Note: the PDK is modified. The flow below ran on IHP SG13G2 with a modified .lib file, in which the cells' delays, pin capacitances and power were randomly rescaled. The results are therefore not those of the original IHP SG13G2. The other PDK files (.lef, .gds, wire RC) are unchanged.

$ cat src/rtl/req_encoder4_2.sv
// Round-robin request encoder: sticky pending set of one-hot request events,
// served one index at a time on a valid/ready channel.
module req_encoder4_2 #(
  parameter int N = 4,
  parameter int W = 2
) (
  input  logic         clk,
  input  logic         reset,
  input  logic         en,
  input  logic [N-1:0] req,
  output logic [W-1:0] out_code,
  output logic         out_valid,
  input  logic         out_ready,
  output logic [N-1:0] pending,
  output logic         overrun
);

  // First set bit of c, scanning upward from p with wrap modulo N.
  function automatic logic [W-1:0] rr_pick(input logic [N-1:0] c, input logic [W-1:0] p);
    logic [W-1:0] pick;
    logic [W-1:0] j;
    logic         found;
    int           jj;
    pick  = '0;
    found = 1'b0;
    for (int k = 0; k < N; k++) begin
      jj = (int'(p) + k) % N;
      j  = W'(jj);
      if (!found && c[j]) begin
        pick  = j;
        found = 1'b1;
      end
    end
    return pick;
  endfunction

  logic [W-1:0] ptr_p1;
  logic [N-1:0] ereq_p0;
  logic [N-1:0] cand_p0;
  logic [N-1:0] selmask_p0;
  logic [W-1:0] sel_p0;
  logic         load_p0;

  // Stage p0: candidate set includes this cycle's events so a lone request bypasses pending.
  always_comb begin
    ereq_p0    = req & {N{en}};
    cand_p0    = pending | ereq_p0;
    load_p0    = (!out_valid || out_ready) && (cand_p0 != '0);
    sel_p0     = rr_pick(cand_p0, ptr_p1);
    selmask_p0 = load_p0 ? (N'(1) << sel_p0) : '0;
  end

  // Stage p1: registered offer, pending set and round-robin pointer.
  always_ff @(posedge clk) begin
    if (!reset) begin
      pending   <= '0;
      out_valid <= 1'b0;
      out_code  <= '0;
      ptr_p1    <= '0;
      overrun   <= 1'b0;
    end else begin
      pending <= cand_p0 & ~selmask_p0;
      overrun <= |(ereq_p0 & pending & ~selmask_p0);
      if (load_p0) begin
        out_code  <= sel_p0;
        out_valid <= 1'b1;
        ptr_p1    <= (sel_p0 == W'(N - 1)) ? '0 : sel_p0 + W'(1);
      end else if (out_valid && out_ready) begin
        out_valid <= 1'b0;
      end
    end
  end

endmodule

$ cat config.mk
export PLATFORM = ihp-sg13g2
export DESIGN_NAME = req_encoder4_2
export DESIGN_NICKNAME = d
export VERILOG_FILES = /design/src/rtl/req_encoder4_2.sv
export SDC_FILE = /design/constraint.sdc
export NUM_CORES = 1
export LEC_CHECK = 0
export ABC_AREA = 1
export BUFFER_PORTS_ARGS = -buffer_cell sg13g2_buf_2
export CAP_MARGIN = 0
export CORE_AREA = 30 30 93 96
export CTS_BUF_LIST = sg13g2_buf_4 sg13g2_buf_8 sg13g2_buf_16
export DETAILED_ROUTE_END_ITERATION = 8
export DIE_AREA = 0 0 123 126
export LIB_FILES = /design/modified/sg13g2_stdcell_typ_1p20V_25C.lib
export PLACE_DENSITY = 0.66
export SYNTH_ARGS = -nofsm -noshare
export SYNTH_HDL_FRONTEND = slang
export SYNTH_SLANG_ARGS = --single-unit
$ cat constraint.sdc
create_clock -name clk -period 3 [get_ports clk]
set_input_delay 0.15 -clock clk [delete_from_list [all_inputs] [get_ports clk]]
set_output_delay 0.15 -clock clk [all_outputs]
set_load 0.01 [all_outputs]
$ cat ihp-sg13g2_excerpts/config.mk
# Excerpt of ihp-sg13g2/config.mk
# The design's config.mk overrides what is set with ?=.
export DONT_USE_CELLS += \
sg13g2_lgcp_1 \
sg13g2_sighold \
sg13g2_slgcp_1 \
sg13g2_dfrbp_2
export IO_PLACER_V ?= Metal2
export IO_PLACER_H ?= Metal3
export MIN_ROUTING_LAYER    ?= Metal2
export MAX_ROUTING_LAYER    ?= Metal5
$ cat ihp-sg13g2_excerpts/tech.lef
# Excerpt of ihp-sg13g2/lef/sg13g2_tech.lef
LAYER Metal2
  TYPE ROUTING ;
  DIRECTION VERTICAL ;
  PITCH 0.48 ;
  WIDTH 0.20 ;
END Metal2
LAYER Metal3
  TYPE ROUTING ;
  DIRECTION HORIZONTAL ;
  PITCH 0.42 ;
  WIDTH 0.20 ;
END Metal3
LAYER Metal4
  TYPE ROUTING ;
  DIRECTION VERTICAL ;
  PITCH 0.48 ;
  WIDTH 0.20 ;
END Metal4
LAYER Metal5
  TYPE ROUTING ;
  DIRECTION HORIZONTAL ;
  PITCH 0.42 ;
  WIDTH 0.20 ;
END Metal5
# Excerpt of ihp-sg13g2/lef/sg13g2_stdcell.lef
SITE CoreSite
  CLASS CORE ;
  SIZE 0.48 BY 3.78 ;
END CoreSite
$ cat ihp-sg13g2_excerpts/setRC.tcl
# Excerpt of ihp-sg13g2/setRC.tcl
# Resistance in kohm and capacitance in pF, per um of wire. Final timing uses extracted values instead.
set_layer_rc -layer Metal2 -resistance 2.53519E-03 -capacitance 1.69121E-04
set_layer_rc -layer Metal3 -resistance 1.54329E-03 -capacitance 1.82832E-04
set_layer_rc -layer Metal4 -resistance 6.31424E-04 -capacitance 1.66454E-04
set_layer_rc -layer Metal5 -resistance 6.84051E-04 -capacitance 8.57431E-05
set_wire_rc -signal -resistance 2.07259E-03 -capacitance 1.73072E-04
set_wire_rc -clock -resistance 2.48603E-03 -capacitance 1.44812E-04
$ cat ihp-sg13g2_excerpts/modified/cells.lib
/* Modified .lib (not the original IHP SG13G2 values) */
/* Excerpt of the modified library that the flow read. It holds, for a selection of cell families,
   the type with the most instances after synthesis of the first run. Some cells of the worst setup
   path after layout of the first run are included. Some of that path's arcs have their delay table,
   with only the index points near the path's slews and loads. The other tables are samples, cut to
   their first index points. Everything else is left out. */
/* /design/modified/sg13g2_stdcell_typ_1p20V_25C.lib (modified) */
library (sg13g2_stdcell_typ_1p20V_25C) {
  delay_model : table_lookup;
  capacitive_load_unit (1,pf);
  leakage_power_unit : "1pW";
  time_unit : "1ns";
  voltage_unit : "1V";
  input_threshold_pct_fall : 50;
  input_threshold_pct_rise : 50;
  nom_voltage : 1.2;
  output_threshold_pct_fall : 50;
  output_threshold_pct_rise : 50;
  slew_lower_threshold_pct_fall : 20;
  slew_lower_threshold_pct_rise : 20;
  slew_upper_threshold_pct_fall : 80;
  slew_upper_threshold_pct_rise : 80;
  power_lut_template (POWER_7x7ds1) {
    variable_1 : input_transition_time;
    variable_2 : total_output_net_capacitance;
  }
  lu_table_template (TIMING_DELAY_7x7ds1) {
    variable_1 : input_net_transition;
    variable_2 : total_output_net_capacitance;
  }
  power_lut_template (passive_POWER_7x1ds1) {
    variable_1 : input_transition_time;
  }
  cell (sg13g2_a21oi_1) {
    area : 9.072;
    cell_leakage_power : 156.833;
    pin (Y) {
      direction : "output";
      function : "!((A1*A2)+B1)";
      timing () {
        related_pin : "A1";
        timing_sense : negative_unate;
        timing_type : combinational;
        cell_rise (TIMING_DELAY_7x7ds1) {
          index_1 ("0.0186, 0.0966");
          index_2 ("0.001, 0.0234, 0.039");
          values ( \
            "0.0562922, 0.214444, 0.322483", \
            "0.0871774, 0.253394, 0.361943" \
          );
        }
      }
    }
    pin (A1) {
      direction : "input";
      capacitance : 0.00328517;
      rise_capacitance : 0.00325465;
      fall_capacitance : 0.00331569;
    }
    pin (A2) {
      direction : "input";
      capacitance : 0.00332394;
      rise_capacitance : 0.00337444;
      fall_capacitance : 0.00327344;
    }
    pin (B1) {
      direction : "input";
      capacitance : 0.00313734;
      rise_capacitance : 0.00321419;
      fall_capacitance : 0.00306049;
    }
  }
  cell (sg13g2_and2_1) {
    area : 9.072;
    cell_leakage_power : 99.0792;
    pin (X) {
      direction : "output";
      function : "(A*B)";
      timing () {
        related_pin : "A";
        timing_sense : positive_unate;
        timing_type : combinational;
        cell_rise (TIMING_DELAY_7x7ds1) {
          index_1 ("0.0186, 0.0966");
          index_2 ("0.001, 0.0234");
          values ( \
            "0.0689494, 0.140485", \
            "0.102427, 0.174975" \
          );
        }
      }
    }
    pin (A) {
      direction : "input";
      capacitance : 0.00335618;
      rise_capacitance : 0.00335857;
      fall_capacitance : 0.00335378;
    }
    pin (B) {
      direction : "input";
      capacitance : 0.00334768;
      rise_capacitance : 0.00341814;
      fall_capacitance : 0.00327722;
    }
  }
  cell (sg13g2_dfrbpq_1) {
    area : 48.9888;
    cell_leakage_power : 566.673;
    pin (Q) {
      direction : "output";
      function : "IQ";
      timing () {
        related_pin : "CLK";
        timing_sense : non_unate;
        timing_type : rising_edge;
        cell_rise (TIMING_DELAY_7x7ds1) {
          index_1 ("0.0186, 0.0966, 0.174");
          index_2 ("0.0648, 0.108, 0.18");
          values ( \
            "0.235719, 0.319399, 0.458823", \
            "0.262252, 0.345987, 0.4855", \
            "0.28012, 0.363829, 0.503287" \
          );
        }
      }
    }
    pin (CLK) {
      direction : "input";
      capacitance : 0.00426531;
      rise_capacitance : 0.0045728;
      fall_capacitance : 0.00390656;
      internal_power () {
        rise_power (passive_POWER_7x1ds1) {
          index_1 ("0.0186, 0.0966, 0.174");
          values ( \
            "0.0118201, 0.0114067, 0.011435" \
          );
        }
      }
    }
    pin (D) {
      direction : "input";
      capacitance : 0.00218621;
      rise_capacitance : 0.00217068;
      fall_capacitance : 0.00220177;
    }
    pin (RESET_B) {
      direction : "input";
      capacitance : 0.00783346;
      rise_capacitance : 0.00784875;
      fall_capacitance : 0.00782071;
    }
    ff (IQ,IQN) {
      clear : "RESET_B'";
      clocked_on : "CLK";
      next_state : "D";
    }
  }
  cell (sg13g2_inv_1) {
    area : 5.4432;
    cell_leakage_power : 52.2927;
    pin (Y) {
      direction : "output";
      function : "!(A)";
      internal_power () {
        related_pin : "A";
        rise_power (POWER_7x7ds1) {
          index_1 ("0.0186, 0.0966");
          index_2 ("0.001, 0.0234");
          values ( \
            "0.0013969, 0.00179633", \
            "0.00139649, 0.00157398" \
          );
        }
      }
    }
    pin (A) {
      direction : "input";
      capacitance : 0.00392841;
      rise_capacitance : 0.0039993;
      fall_capacitance : 0.00385752;
    }
  }
  cell (sg13g2_inv_8) {
    area : 18.144;
    pin (Y) {
      direction : "output";
      function : "!(A)";
      timing () {
        related_pin : "A";
        timing_sense : negative_unate;
        timing_type : combinational;
        cell_fall (TIMING_DELAY_7x7ds1) {
          index_1 ("0.174, 0.3294");
          index_2 ("0.001, 0.1872");
          values ( \
            "0.0332989, 0.130576", \
            "0.0414705, 0.174246" \
          );
        }
      }
    }
    pin (A) {
      direction : "input";
      capacitance : 0.0307575;
      rise_capacitance : 0.0313074;
      fall_capacitance : 0.0302075;
    }
  }
  cell (sg13g2_nand2_1) {
    area : 7.2576;
    cell_leakage_power : 81.2456;
    pin (Y) {
      direction : "output";
      function : "!(A*B)";
      timing () {
        related_pin : "A";
        timing_sense : negative_unate;
        timing_type : combinational;
        cell_rise (TIMING_DELAY_7x7ds1) {
          index_1 ("0.0186, 0.0966, 0.174");
          index_2 ("0.001, 0.0234");
          values ( \
            "0.0286247, 0.109444", \
            "0.0550691, 0.163186", \
            "0.0682659, 0.205768" \
          );
        }
      }
    }
    pin (A) {
      direction : "input";
      capacitance : 0.00314566;
      rise_capacitance : 0.00319113;
      fall_capacitance : 0.0031002;
    }
    pin (B) {
      direction : "input";
      capacitance : 0.00324615;
      rise_capacitance : 0.00337467;
      fall_capacitance : 0.00311762;
    }
  }
  cell (sg13g2_nor2_1) {
    area : 7.2576;
    cell_leakage_power : 122.727;
    pin (Y) {
      direction : "output";
      function : "!(A+B)";
      internal_power () {
        related_pin : "B";
        rise_power (POWER_7x7ds1) {
          index_1 ("0.0186, 0.0966, 0.174");
          index_2 ("0.001, 0.0234, 0.039");
          values ( \
            "0.00242614, 0.00287993, 0.00288265", \
            "0.00233554, 0.00260482, 0.0026434", \
            "0.0025029, 0.0025808, 0.00260147" \
          );
        }
      }
    }
    pin (A) {
      direction : "input";
      capacitance : 0.00410492;
      rise_capacitance : 0.00406644;
      fall_capacitance : 0.00414339;
    }
    pin (B) {
      direction : "input";
      capacitance : 0.00394073;
      rise_capacitance : 0.00404024;
      fall_capacitance : 0.00384121;
    }
  }
  cell (sg13g2_nor2_2) {
    area : 10.8864;
    pin (Y) {
      direction : "output";
      function : "!(A+B)";
      timing () {
        related_pin : "A";
        timing_sense : negative_unate;
        timing_type : combinational;
        cell_rise (TIMING_DELAY_7x7ds1) {
          index_1 ("0.0186, 0.0966, 0.174");
          index_2 ("0.001, 0.0234");
          values ( \
            "0.0299399, 0.0807143", \
            "0.0476734, 0.104042", \
            "0.0566887, 0.122155" \
          );
        }
      }
      timing () {
        related_pin : "B";
        timing_sense : negative_unate;
        timing_type : combinational;
        cell_fall (TIMING_DELAY_7x7ds1) {
          index_1 ("0.0186, 0.0966, 0.174, 0.3294");
          index_2 ("0.001, 0.0234, 0.039");
          values ( \
            "0.0150154, 0.0361839, 0.0494417", \
            "0.0293613, 0.0661578, 0.0831744", \
            "0.0369222, 0.0857766, 0.107543", \
            "0.0460393, 0.114269, 0.143294" \
          );
        }
      }
    }
    pin (A) {
      direction : "input";
      capacitance : 0.00783448;
      rise_capacitance : 0.00777276;
      fall_capacitance : 0.0078962;
    }
    pin (B) {
      direction : "input";
      capacitance : 0.00756583;
      rise_capacitance : 0.00776401;
      fall_capacitance : 0.00736764;
    }
  }
  cell (sg13g2_nor3_2) {
    area : 16.3296;
    pin (Y) {
      direction : "output";
      function : "!(A+B+C)";
      timing () {
        related_pin : "A";
        timing_sense : negative_unate;
        timing_type : combinational;
        cell_rise (TIMING_DELAY_7x7ds1) {
          index_1 ("0.0186, 0.0966, 0.174");
          index_2 ("0.001, 0.0468");
          values ( \
            "0.0530635, 0.20863", \
            "0.0721167, 0.229422", \
            "0.083429, 0.245942" \
          );
        }
      }
    }
    pin (A) {
      direction : "input";
      capacitance : 0.00777558;
      rise_capacitance : 0.00768678;
      fall_capacitance : 0.00786438;
    }
    pin (B) {
      direction : "input";
      capacitance : 0.00776493;
      rise_capacitance : 0.0077627;
      fall_capacitance : 0.00776714;
    }
    pin (C) {
      direction : "input";
      capacitance : 0.007522;
      rise_capacitance : 0.00775325;
      fall_capacitance : 0.00729073;
    }
  }
  cell (sg13g2_or2_1) {
    area : 9.072;
    cell_leakage_power : 140.172;
    pin (X) {
      direction : "output";
      function : "(A+B)";
      timing () {
        related_pin : "A";
        timing_sense : positive_unate;
        timing_type : combinational;
        cell_fall (TIMING_DELAY_7x7ds1) {
          index_1 ("0.0186, 0.0966, 0.174");
          index_2 ("0.001, 0.0234");
          values ( \
            "0.0649098, 0.110163", \
            "0.0854616, 0.131291", \
            "0.0998165, 0.146824" \
          );
        }
      }
      timing () {
        related_pin : "B";
        timing_sense : positive_unate;
        timing_type : combinational;
        cell_fall (TIMING_DELAY_7x7ds1) {
          index_1 ("0.0186, 0.0966");
          index_2 ("0.001, 0.0234");
          values ( \
            "0.0602114, 0.105556", \
            "0.0825839, 0.128535" \
          );
        }
      }
    }
    pin (A) {
      direction : "input";
      capacitance : 0.00345625;
      rise_capacitance : 0.00344302;
      fall_capacitance : 0.00346947;
    }
    pin (B) {
      direction : "input";
      capacitance : 0.00321597;
      rise_capacitance : 0.00328854;
      fall_capacitance : 0.00314338;
    }
  }
  cell (sg13g2_tiehi) {
    area : 7.2576;
    cell_leakage_power : 62.1307;
    pin (L_HI) {
      direction : "output";
      function : "1";
    }
  }
  cell (sg13g2_xnor2_1) {
    area : 14.5152;
    cell_leakage_power : 257.092;
    pin (Y) {
      direction : "output";
      function : "!(A^B)";
      timing () {
        related_pin : "A";
        timing_sense : non_unate;
        timing_type : combinational;
        cell_rise (TIMING_DELAY_7x7ds1) {
          index_1 ("0.0186, 0.0966");
          index_2 ("0.001, 0.0234, 0.039");
          values ( \
            "0.0359014, 0.123034, 0.182389", \
            "0.0540789, 0.144265, 0.20386" \
          );
        }
      }
    }
    pin (A) {
      direction : "input";
      capacitance : 0.00787051;
      rise_capacitance : 0.00791697;
      fall_capacitance : 0.00782404;
    }
    pin (B) {
      direction : "input";
      capacitance : 0.00712363;
      rise_capacitance : 0.00715345;
      fall_capacitance : 0.00709381;
    }
  }
}
Results with the modified .lib:
Use of the excerpt's cells after synthesis of the first run
{"cell_type": "nor2_1", "count": 21, "total_area_um2": 152.4}
{"cell_type": "dfrbpq_1", "count": 10, "total_area_um2": 489.9}
{"cell_type": "nor2_2", "count": 10, "total_area_um2": 108.9}
{"cell_type": "nor3_2", "count": 8, "total_area_um2": 130.6}
{"cell_type": "inv_1", "count": 8, "total_area_um2": 43.5}
{"cell_type": "or2_1", "count": 4, "total_area_um2": 36.3}
{"cell_type": "a21oi_1", "count": 3, "total_area_um2": 27.2}
{"cell_type": "and2_1", "count": 2, "total_area_um2": 18.1}
{"cell_type": "nand2_1", "count": 2, "total_area_um2": 14.5}
{"cell_type": "inv_8", "count": 1, "total_area_um2": 18.1}
{"cell_type": "xnor2_1", "count": 1, "total_area_um2": 14.5}
{"cell_type": "tiehi", "count": 1, "total_area_um2": 7.3}
{"cell_type": "other types (8)", "count": 30, "total_area_um2": 319.3}
{"cell_type": "all cells", "count": 101, "total_area_um2": 1380.8}

Worst setup path after layout of the first run, arc by arc
Extracted parasitics: loads include the wires, and delays are computed at the effective capacitance, not at the whole load.
{"block": "layout_launch", "path_type": "flip-flop to flip-flop", "launch_clk_at_ns": 0.1196}
{"cell_type": "dfrbpq_1", "pins": "CLK->Q", "edge_in_out": "rise->rise", "input_wire_delay_ns": 0.0000, "input_slew_ns": 0.0330, "fanout": 8, "load_pF": 0.0839, "cell_delay_ns": 0.2773}
{"cell_type": "inv_8", "pins": "A->Y", "edge_in_out": "rise->fall", "input_wire_delay_ns": 0.0005, "input_slew_ns": 0.2394, "fanout": 5, "load_pF": 0.0398, "cell_delay_ns": 0.0599}
{"cell_type": "nor3_2", "pins": "A->Y", "edge_in_out": "fall->rise", "input_wire_delay_ns": 0.0005, "input_slew_ns": 0.0443, "fanout": 2, "load_pF": 0.0156, "cell_delay_ns": 0.1090}
{"cell_type": "nor2_2", "pins": "B->Y", "edge_in_out": "rise->fall", "input_wire_delay_ns": 0.0002, "input_slew_ns": 0.0995, "fanout": 2, "load_pF": 0.0128, "cell_delay_ns": 0.0491}
{"cell_type": "or2_1", "pins": "A->X", "edge_in_out": "fall->fall", "input_wire_delay_ns": 0.0001, "input_slew_ns": 0.0334, "fanout": 3, "load_pF": 0.0176, "cell_delay_ns": 0.1023}
{"cell_type": "nor2_2", "pins": "B->Y", "edge_in_out": "fall->rise", "input_wire_delay_ns": 0.0002, "input_slew_ns": 0.0495, "fanout": 1, "load_pF": 0.0048, "cell_delay_ns": 0.0392}
{"cell_type": "nor2_1", "pins": "B->Y", "edge_in_out": "rise->fall", "input_wire_delay_ns": 0.0000, "input_slew_ns": 0.0323, "fanout": 1, "load_pF": 0.0084, "cell_delay_ns": 0.0336}
{"cell_type": "nor2_2", "pins": "B->Y", "edge_in_out": "fall->rise", "input_wire_delay_ns": 0.0001, "input_slew_ns": 0.0343, "fanout": 1, "load_pF": 0.0099, "cell_delay_ns": 0.0482}
{"cell_type": "nor2_2", "pins": "B->Y", "edge_in_out": "rise->fall", "input_wire_delay_ns": 0.0001, "input_slew_ns": 0.0448, "fanout": 1, "load_pF": 0.0082, "cell_delay_ns": 0.0283}
{"cell_type": "nor2_2", "pins": "B->Y", "edge_in_out": "fall->rise", "input_wire_delay_ns": 0.0001, "input_slew_ns": 0.0463, "fanout": 5, "load_pF": 0.0312, "cell_delay_ns": 0.1019}
{"cell_type": "nor2b_2", "pins": "B_N->Y", "edge_in_out": "rise->rise", "input_wire_delay_ns": 0.0004, "input_slew_ns": 0.1089, "fanout": 3, "load_pF": 0.0201, "cell_delay_ns": 0.1344}
{"cell_type": "nor2b_1", "pins": "A->Y", "edge_in_out": "rise->fall", "input_wire_delay_ns": 0.0003, "input_slew_ns": 0.0761, "fanout": 1, "load_pF": 0.0042, "cell_delay_ns": 0.0361}
{"cell_type": "or2_1", "pins": "B->X", "edge_in_out": "fall->fall", "input_wire_delay_ns": 0.0000, "input_slew_ns": 0.0234, "fanout": 1, "load_pF": 0.0093, "cell_delay_ns": 0.0784}
{"cell_type": "nor2_2", "pins": "A->Y", "edge_in_out": "fall->rise", "input_wire_delay_ns": 0.0001, "input_slew_ns": 0.0314, "fanout": 1, "load_pF": 0.0044, "cell_delay_ns": 0.0408}
{"cell_type": "nor2b_1", "pins": "A->Y", "edge_in_out": "rise->fall", "input_wire_delay_ns": 0.0000, "input_slew_ns": 0.0287, "fanout": 1, "load_pF": 0.0042, "cell_delay_ns": 0.0247}
{"block": "layout_capture", "arrival_time_ns": 1.2855, "required_ns": 3.0414, "path_slack_ns": 1.7559}

Results with the modified .lib:
==> metrics.md, run 1 <==
| Metric | Value |
|---|---|
| Status | `complete, no violations` |
| Largest stage delay, worst path | `0.28 ns` |
| Clk Latency, worst-skew pair | `0.12 ns` |
| Port Buffers | `15` |
| Largest area contributor in the netlist | `dfrbpq_1` |
| Vias in the first global route | `687` |
| Via/cell ratio | `5.22` |
| Routed WL | `2620 um` |
| Initial antenna violation count | `0` |
| Pwr Density | `474 mW/mm2` |
| DIE WIDTH | `123 um` |
| IO Pins | `16` |
| Slowest CP cell | `dfrbpq_1` |
| Peak Freq | `804 MHz` |
| Post-Synthesis Cells | `101` |
| Critical Path Most Common Cell | `nor2_2` |
| Placed Instances | `126` |
| Synth top area share | `35.5%` |
| Flop and latch count out of synthesis | `10` |
| Critical path arrival | `1.29 ns` |
| Max-fanout violation count | `0` |
| Grt ovf | `0` |
| # rows | `17` |
| Final Cycle Share | `41.5%` |
| Setup TNS | `0 ns` |
| Largest net degree at the start of global routing | `9` |
| Synthesized area | `0.00138 mm2` |
| Clk Tree Root Cell | `buf_4` |
| Chip height | `126 um` |
| Setup crit start kind | `register` |
| CTS Hold Bufs | `0` |
| Multi-input logic area | `804 um2` |
| Most frequent cells in the layout | `nor2_1 (21), buf_2 (15), nor3_1 (12)` |
| Comb pwr share | `50.6%` |
| CTS Buf Count | `3` |
| Total GRT Usage | `2.33%` |
| Sw Ratio | `37.9%` |
| # Max-Cap Violations | `0` |
| Post-CTS setup buffers | `0` |
| Worst-path clk slew | `0.03 ns` |
| Quantity of gates resized following cts | `0` |
| Final Hold Violating Endpoints | `0` |
| Distinct cells, synth | `20` |
| Well Taps | `0` |
| Bufs on Longest Clock Path | `2` |
| Antenna cells | `0` |
| Clock Skew | `0.00143 ns` |
| Avg WL per Cell | `20.3 um` |
| Worst vdd ir | `0.00351 V` |
| Critical Path Sink Type | `register` |
| Power share of the clock group | `11.9%` |
| Synth Warn # | `1` |
| Worst-margin pin slew | `0.239 ns` |
| Internal | `0.481 mW` |
| Critical-path cell list | `inv_8 -> nor3_2 -> nor2_2 -> or2_1 -> nor2_2 -> nor2_1 -> nor2_2 -> nor2_2 -> nor2_2 -> nor2b_2 -> nor2b_1 -> or2_1 -> nor2_2 -> nor2b_1` |
| Final min period | `1.24 ns` |
| Via count | `673` |
| Core region area | `0.00401 mm2` |
| Nets | `139` |
| Top post-synthesis cells by area | `dfrbpq_1 (35%), nor2_1 (11%), nor3_2 (9.5%)` |
| Relative slew slack | `90.5%` |
| DRT Pass-1 Iters | `4` |
| Post-route ant nets | `0` |
| Commonest non-fill, non-tap cell in the layout | `nor2_1` |
| Die Footprint | `0.0155 mm2` |
| Critical Setup Path Class | `reg -> reg` |
| Final std cells w/o fill | `129` |
| Critical Path Fanout Max | `8` |
| # fillers | `269` |
| CTS tree | `built` |
| Starting Density | `34.4%` |
| Fraction of layout cells with a size suffix above 1 | `36.4%` |
| Initial DRC count | `24` |
| Slew Limit Fails | `0` |
| NetSw | `0.293 mW` |
| Area Overhead vs Synth | `18.3%` |
| Sequential cell area fraction in the yosys report | `35.5%` |
| H-tree depth | `1` |
| LEAKAGE | `166 nW` |
| Clock Sinks | `10` |
| First-pass GRT wire length | `4070 um` |
| Setup-failing EPs final | `0` |
| # DRC | `0` |
| Hold Crit Class | `in -> reg` |
| GPL Wtd Cong | `0.477` |
| RSZ-0062 raised after global routing | `false` |
| Sequential cell area | `490 um2` |
| Syn_area_per_cell | `13.7 um2` |
| Req. time, crit path | `3.04 ns` |
| Flop pwr share | `37.5%` |
| Dpl hpwl | `2200 um` |
## layer usage
| metal | GRT usage [%] | routed length [um] | share of wire, % | vias up |
|---|---|---|---|---|
| Metal2 | 6.48 | 1530 | 58 | 281 |
| Metal1 | - | - | - | 379 |
| Metal4 | 0 | 51 | 1.9 | 0 |
| Metal5 | 0 | 0 | 0 | - |
| Metal3 | 3.26 | 1040 | 40 | 13 |
## worst max-delay path: cells and delay by family (launching register included)
| kind | cells | cell delay [ns] |
|---|---|---|
| buffers and inverters | 1 | 0.06 |
| flip-flops | 1 | 0.28 |
| AND/OR/NAND/NOR | 13 | 0.82 |
## metrics by stage
stage                     hold slack (ns)  total power [mW]  cell area [um2]  utilization [%]  worst slack (ns)
after floorplan                     0.216             0.597             1450                -              1.89
after global placement              0.225             0.678             1590             39.6              1.79
after detailed placement            0.232             0.684             1590             39.6              1.76
after CTS                           0.146             0.781             1630             40.7              1.75
after global routing                0.147             0.821             1630             40.7              1.66
final                               0.147             0.774             1630             40.7              1.76
## area by class of cell
type | count | area share [%]
clock buffer | 3 | 2.67
timing repair buffer | 16 | 8.78
sequential | 10 | 30.0
inverter | 11 | 4.89
multi-input combinational | 79 | 49.2
tie | 10 | 4.44
## cells in the mapped netlist
master    number
nor3_2         8
nor2_2        10
a21oi_1        3
nand2_1        2
inv_4          1
nor2_1        21
inv_8          1
xnor2_1        1
inv_2          1
or2_1          4
and2_1         2
tiehi          1
nor4_2         1
nor2b_1        6
nor3_1        12
dfrbpq_1      10
nor2b_2        7
inv_1          8
or3_1          1
and4_1         1
## flip-flops by register name, summed over array words and instances, names as in the netlist
register and cells:
out_valid 1, overrun 1, pending 4, ptr_p1 2
out_code 2
## power groups by stage
stage	Clock, mW	Sequential, mW	Combinational (mW)
after detailed placement	0	0.293	0.391
after CTS	0.0949	0.291	0.395
final	0.0920	0.291	0.392
after global placement	0	0.291	0.387
after global routing	0.0992	0.295	0.426
after floorplan	0	0.293	0.305
## worst paths after layout
check / start / end / slack, ns / cells past startpoint
max: ptr_p1[0] / overrun / 1.76 / 14
min: reset / overrun / 0.15 / 2
max reg2reg: ptr_p1[0] / overrun / 1.76 / 14
min reg2reg: out_code[0] / out_code[0] / 0.24 / 2
## logic make-up (layout without fill, tap and decap cells)
logic type	Yosys count	after routing	synth area share, %
XOR/XNOR	1	1	1.05
AO/OA/AOI/OAI	3	3	1.97
buffers and inverters	11	30	5.78
AND/OR/NAND/NOR	75	75	55.2
other	1	10	0.526
flip-flops	10	10	35.5
Power figures use the tool's default switching activity.
==> run 2: changes to the inputs <==
- clock period: 3 -> 1.3 ns (I/O delays scaled with it)
Results with the modified .lib:
==> metrics.md, run 2 (same netlist as run 1, synthesis figures left out) <==
| Metric | Value |
|---|---|
| Final std cells w/o fill | `130` |
| Setup crit start | `ptr_p1[0]` |
| CTS tree | `built` |
| Clock Sinks | `10` |
| # DRC | `0` |
| # Max-Cap Violations | `0` |
| Port Buffers | `15` |
| Initial antenna violation count | `0` |
| Hold Crit Class | `in -> reg` |
| Area Overhead vs Synth | `18.8%` |
| Setup crit start kind | `register` |
| Reg2reg path depth | `14` |
| IO Pins | `16` |
| Die Footprint | `0.0155 mm2` |
| Clk Tree Root Cell | `buf_4` |
| Quantity of gates resized following cts | `0` |
| Largest register FFs | `4` |
| DRT Pass-1 Iters | `4` |
| Starting Density | `34.4%` |
| Antenna cells | `0` |
| Crit path capture | `overrun` |
| Nets | `140` |
| Core region area | `0.00401 mm2` |
| Clock Skew | `0.00180 ns` |
| R2R setup slack | `0.11 ns` |
| Clk Latency, worst-skew pair | `0.12 ns` |
| Final min period | `1.19 ns` |
| Commonest non-fill, non-tap cell in the layout | `nor2_1` |
| Status | `complete, no violations` |
| Pwr Density | `1090 mW/mm2` |
| Bufs on Longest Clock Path | `2` |
| Fraction of layout cells with a size suffix above 1 | `36.2%` |
| Slew Limit Fails | `0` |
| Worst-margin pin slew | `0.204 ns` |
| DIE WIDTH | `123 um` |
| Routed WL | `2620 um` |
| CTS Hold Bufs | `0` |
| Largest net degree at the start of global routing | `8` |
| Initial DRC count | `22` |
| RSZ-0062 raised after global routing | `false` |
| LEAKAGE | `167 nW` |
| Chip height | `126 um` |
| CTS Buf Count | `3` |
| Well Taps | `0` |
| Worst-path clk slew | `0.03 ns` |
| Placed Instances | `127` |
| Post-route ant nets | `0` |
| Reg-to-Reg Start | `ptr_p1[0]` |
| Largest registers | `pending x4, out_code x2, ptr_p1 x2` |
| # rows | `17` |
| Most frequent cells in the layout | `nor2_1 (21), buf_2 (15), nor3_1 (12)` |
| Grt ovf | `0` |
| Avg WL per Cell | `20.2 um` |
| Via count | `664` |
| GPL Wtd Cong | `0.478` |
| Setup-failing EPs final | `0` |
| Setup TNS | `0 ns` |
| Peak Freq | `840 MHz` |
| Final Cycle Share | `91.6%` |
| Post-CTS setup buffers | `0` |
| Critical Setup Path Class | `reg -> reg` |
| Critical Path Fanout Max | `7` |
| Vias in the first global route | `694` |
| Relative slew slack | `91.9%` |
| Max-fanout violation count | `0` |
| Reg2reg end | `overrun` |
| Total GRT Usage | `2.29%` |
| Dpl hpwl | `2280 um` |
| H-tree depth | `1` |
| Top reg by flops | `pending` |
| First-pass GRT wire length | `4080 um` |
| Final Hold Violating Endpoints | `0` |
| Critical Path Sink Type | `register` |
| Via/cell ratio | `5.11` |
| Critical path arrival | `1.23 ns` |
| Req. time, crit path | `1.34 ns` |
| Worst vdd ir | `0.00657 V` |
[run 2: changes by cell type in the layout (fill, tap and decap cells not counted), sizes merged]
cell and delta:
buf +1
[run 2: worst min-delay path by stage]
stage	from	endpoint	slack [ns]	depth (start not counted)
5_1_grt	reset	overrun	0.07	2
2_1_floorplan	reset	overrun	0.13	1
4_1_cts	reset	overrun	0.06	2
3_3_place_gp	reset	overrun	0.18	2
6_report	reset	overrun	0.06	2
3_5_place_dp	reset	overrun	0.19	2
[run 2: routing by layer]
metal,global-route usage (%),wire (um),up-vias
Metal1,-,-,380
Metal2,6.07,1580,280
Metal3,3.44,1030,4
Metal4,0,10,0
Metal5,0,0,-
[run 2: area by class of cell]
cell class | instances | area [um2]
flip-flops and latches | 10 | 490
tie cells | 10 | 72.6
clock buffers | 3 | 43.5
repair buffers | 17 | 151
multi-input cells | 79 | 804
fillers | 263 | 2370
inverters | 11 | 79.8
[run 2: stage by stage]
| step | setup slack [ns] | power (mW) | utilization, % | cell area, um2 | hold slack (ns) |
|---|---|---|---|---|---|
| floorplan | 0.185 | 1.38 | - | 1450 | 0.131 |
| global placement | 0.136 | 1.57 | 39.8 | 1600 | 0.184 |
| detailed placement | 0.114 | 1.58 | 39.8 | 1600 | 0.187 |
| CTS | 0.108 | 1.80 | 40.9 | 1640 | 0.0617 |
| global route | 0.0184 | 1.88 | 40.9 | 1640 | 0.0658 |
| finish | 0.109 | 1.78 | 40.9 | 1640 | 0.0628 |
[run 2: report_power, final]
group          internal (mW)  switching (mW)  total [mW]
clock network          0.127          0.0832       0.210
logic                  0.405           0.500       0.906
registers              0.581          0.0839       0.665
total                   1.11           0.667        1.78
[run 2: critical path, cell delays in order (launching register included)]
cell and delay [ns]:
dfrbpq_1 0.22, buf_1 0.10, nor3_2 0.10, nor2_1 0.05, or2_1 0.10, nor2_2 0.04
nor2_1 0.03, nor2_2 0.05, nor2_2 0.03, nor2_2 0.10, nor2b_2 0.12, nor2b_1 0.03
or2_1 0.08, nor2_2 0.04, nor2b_1 0.02
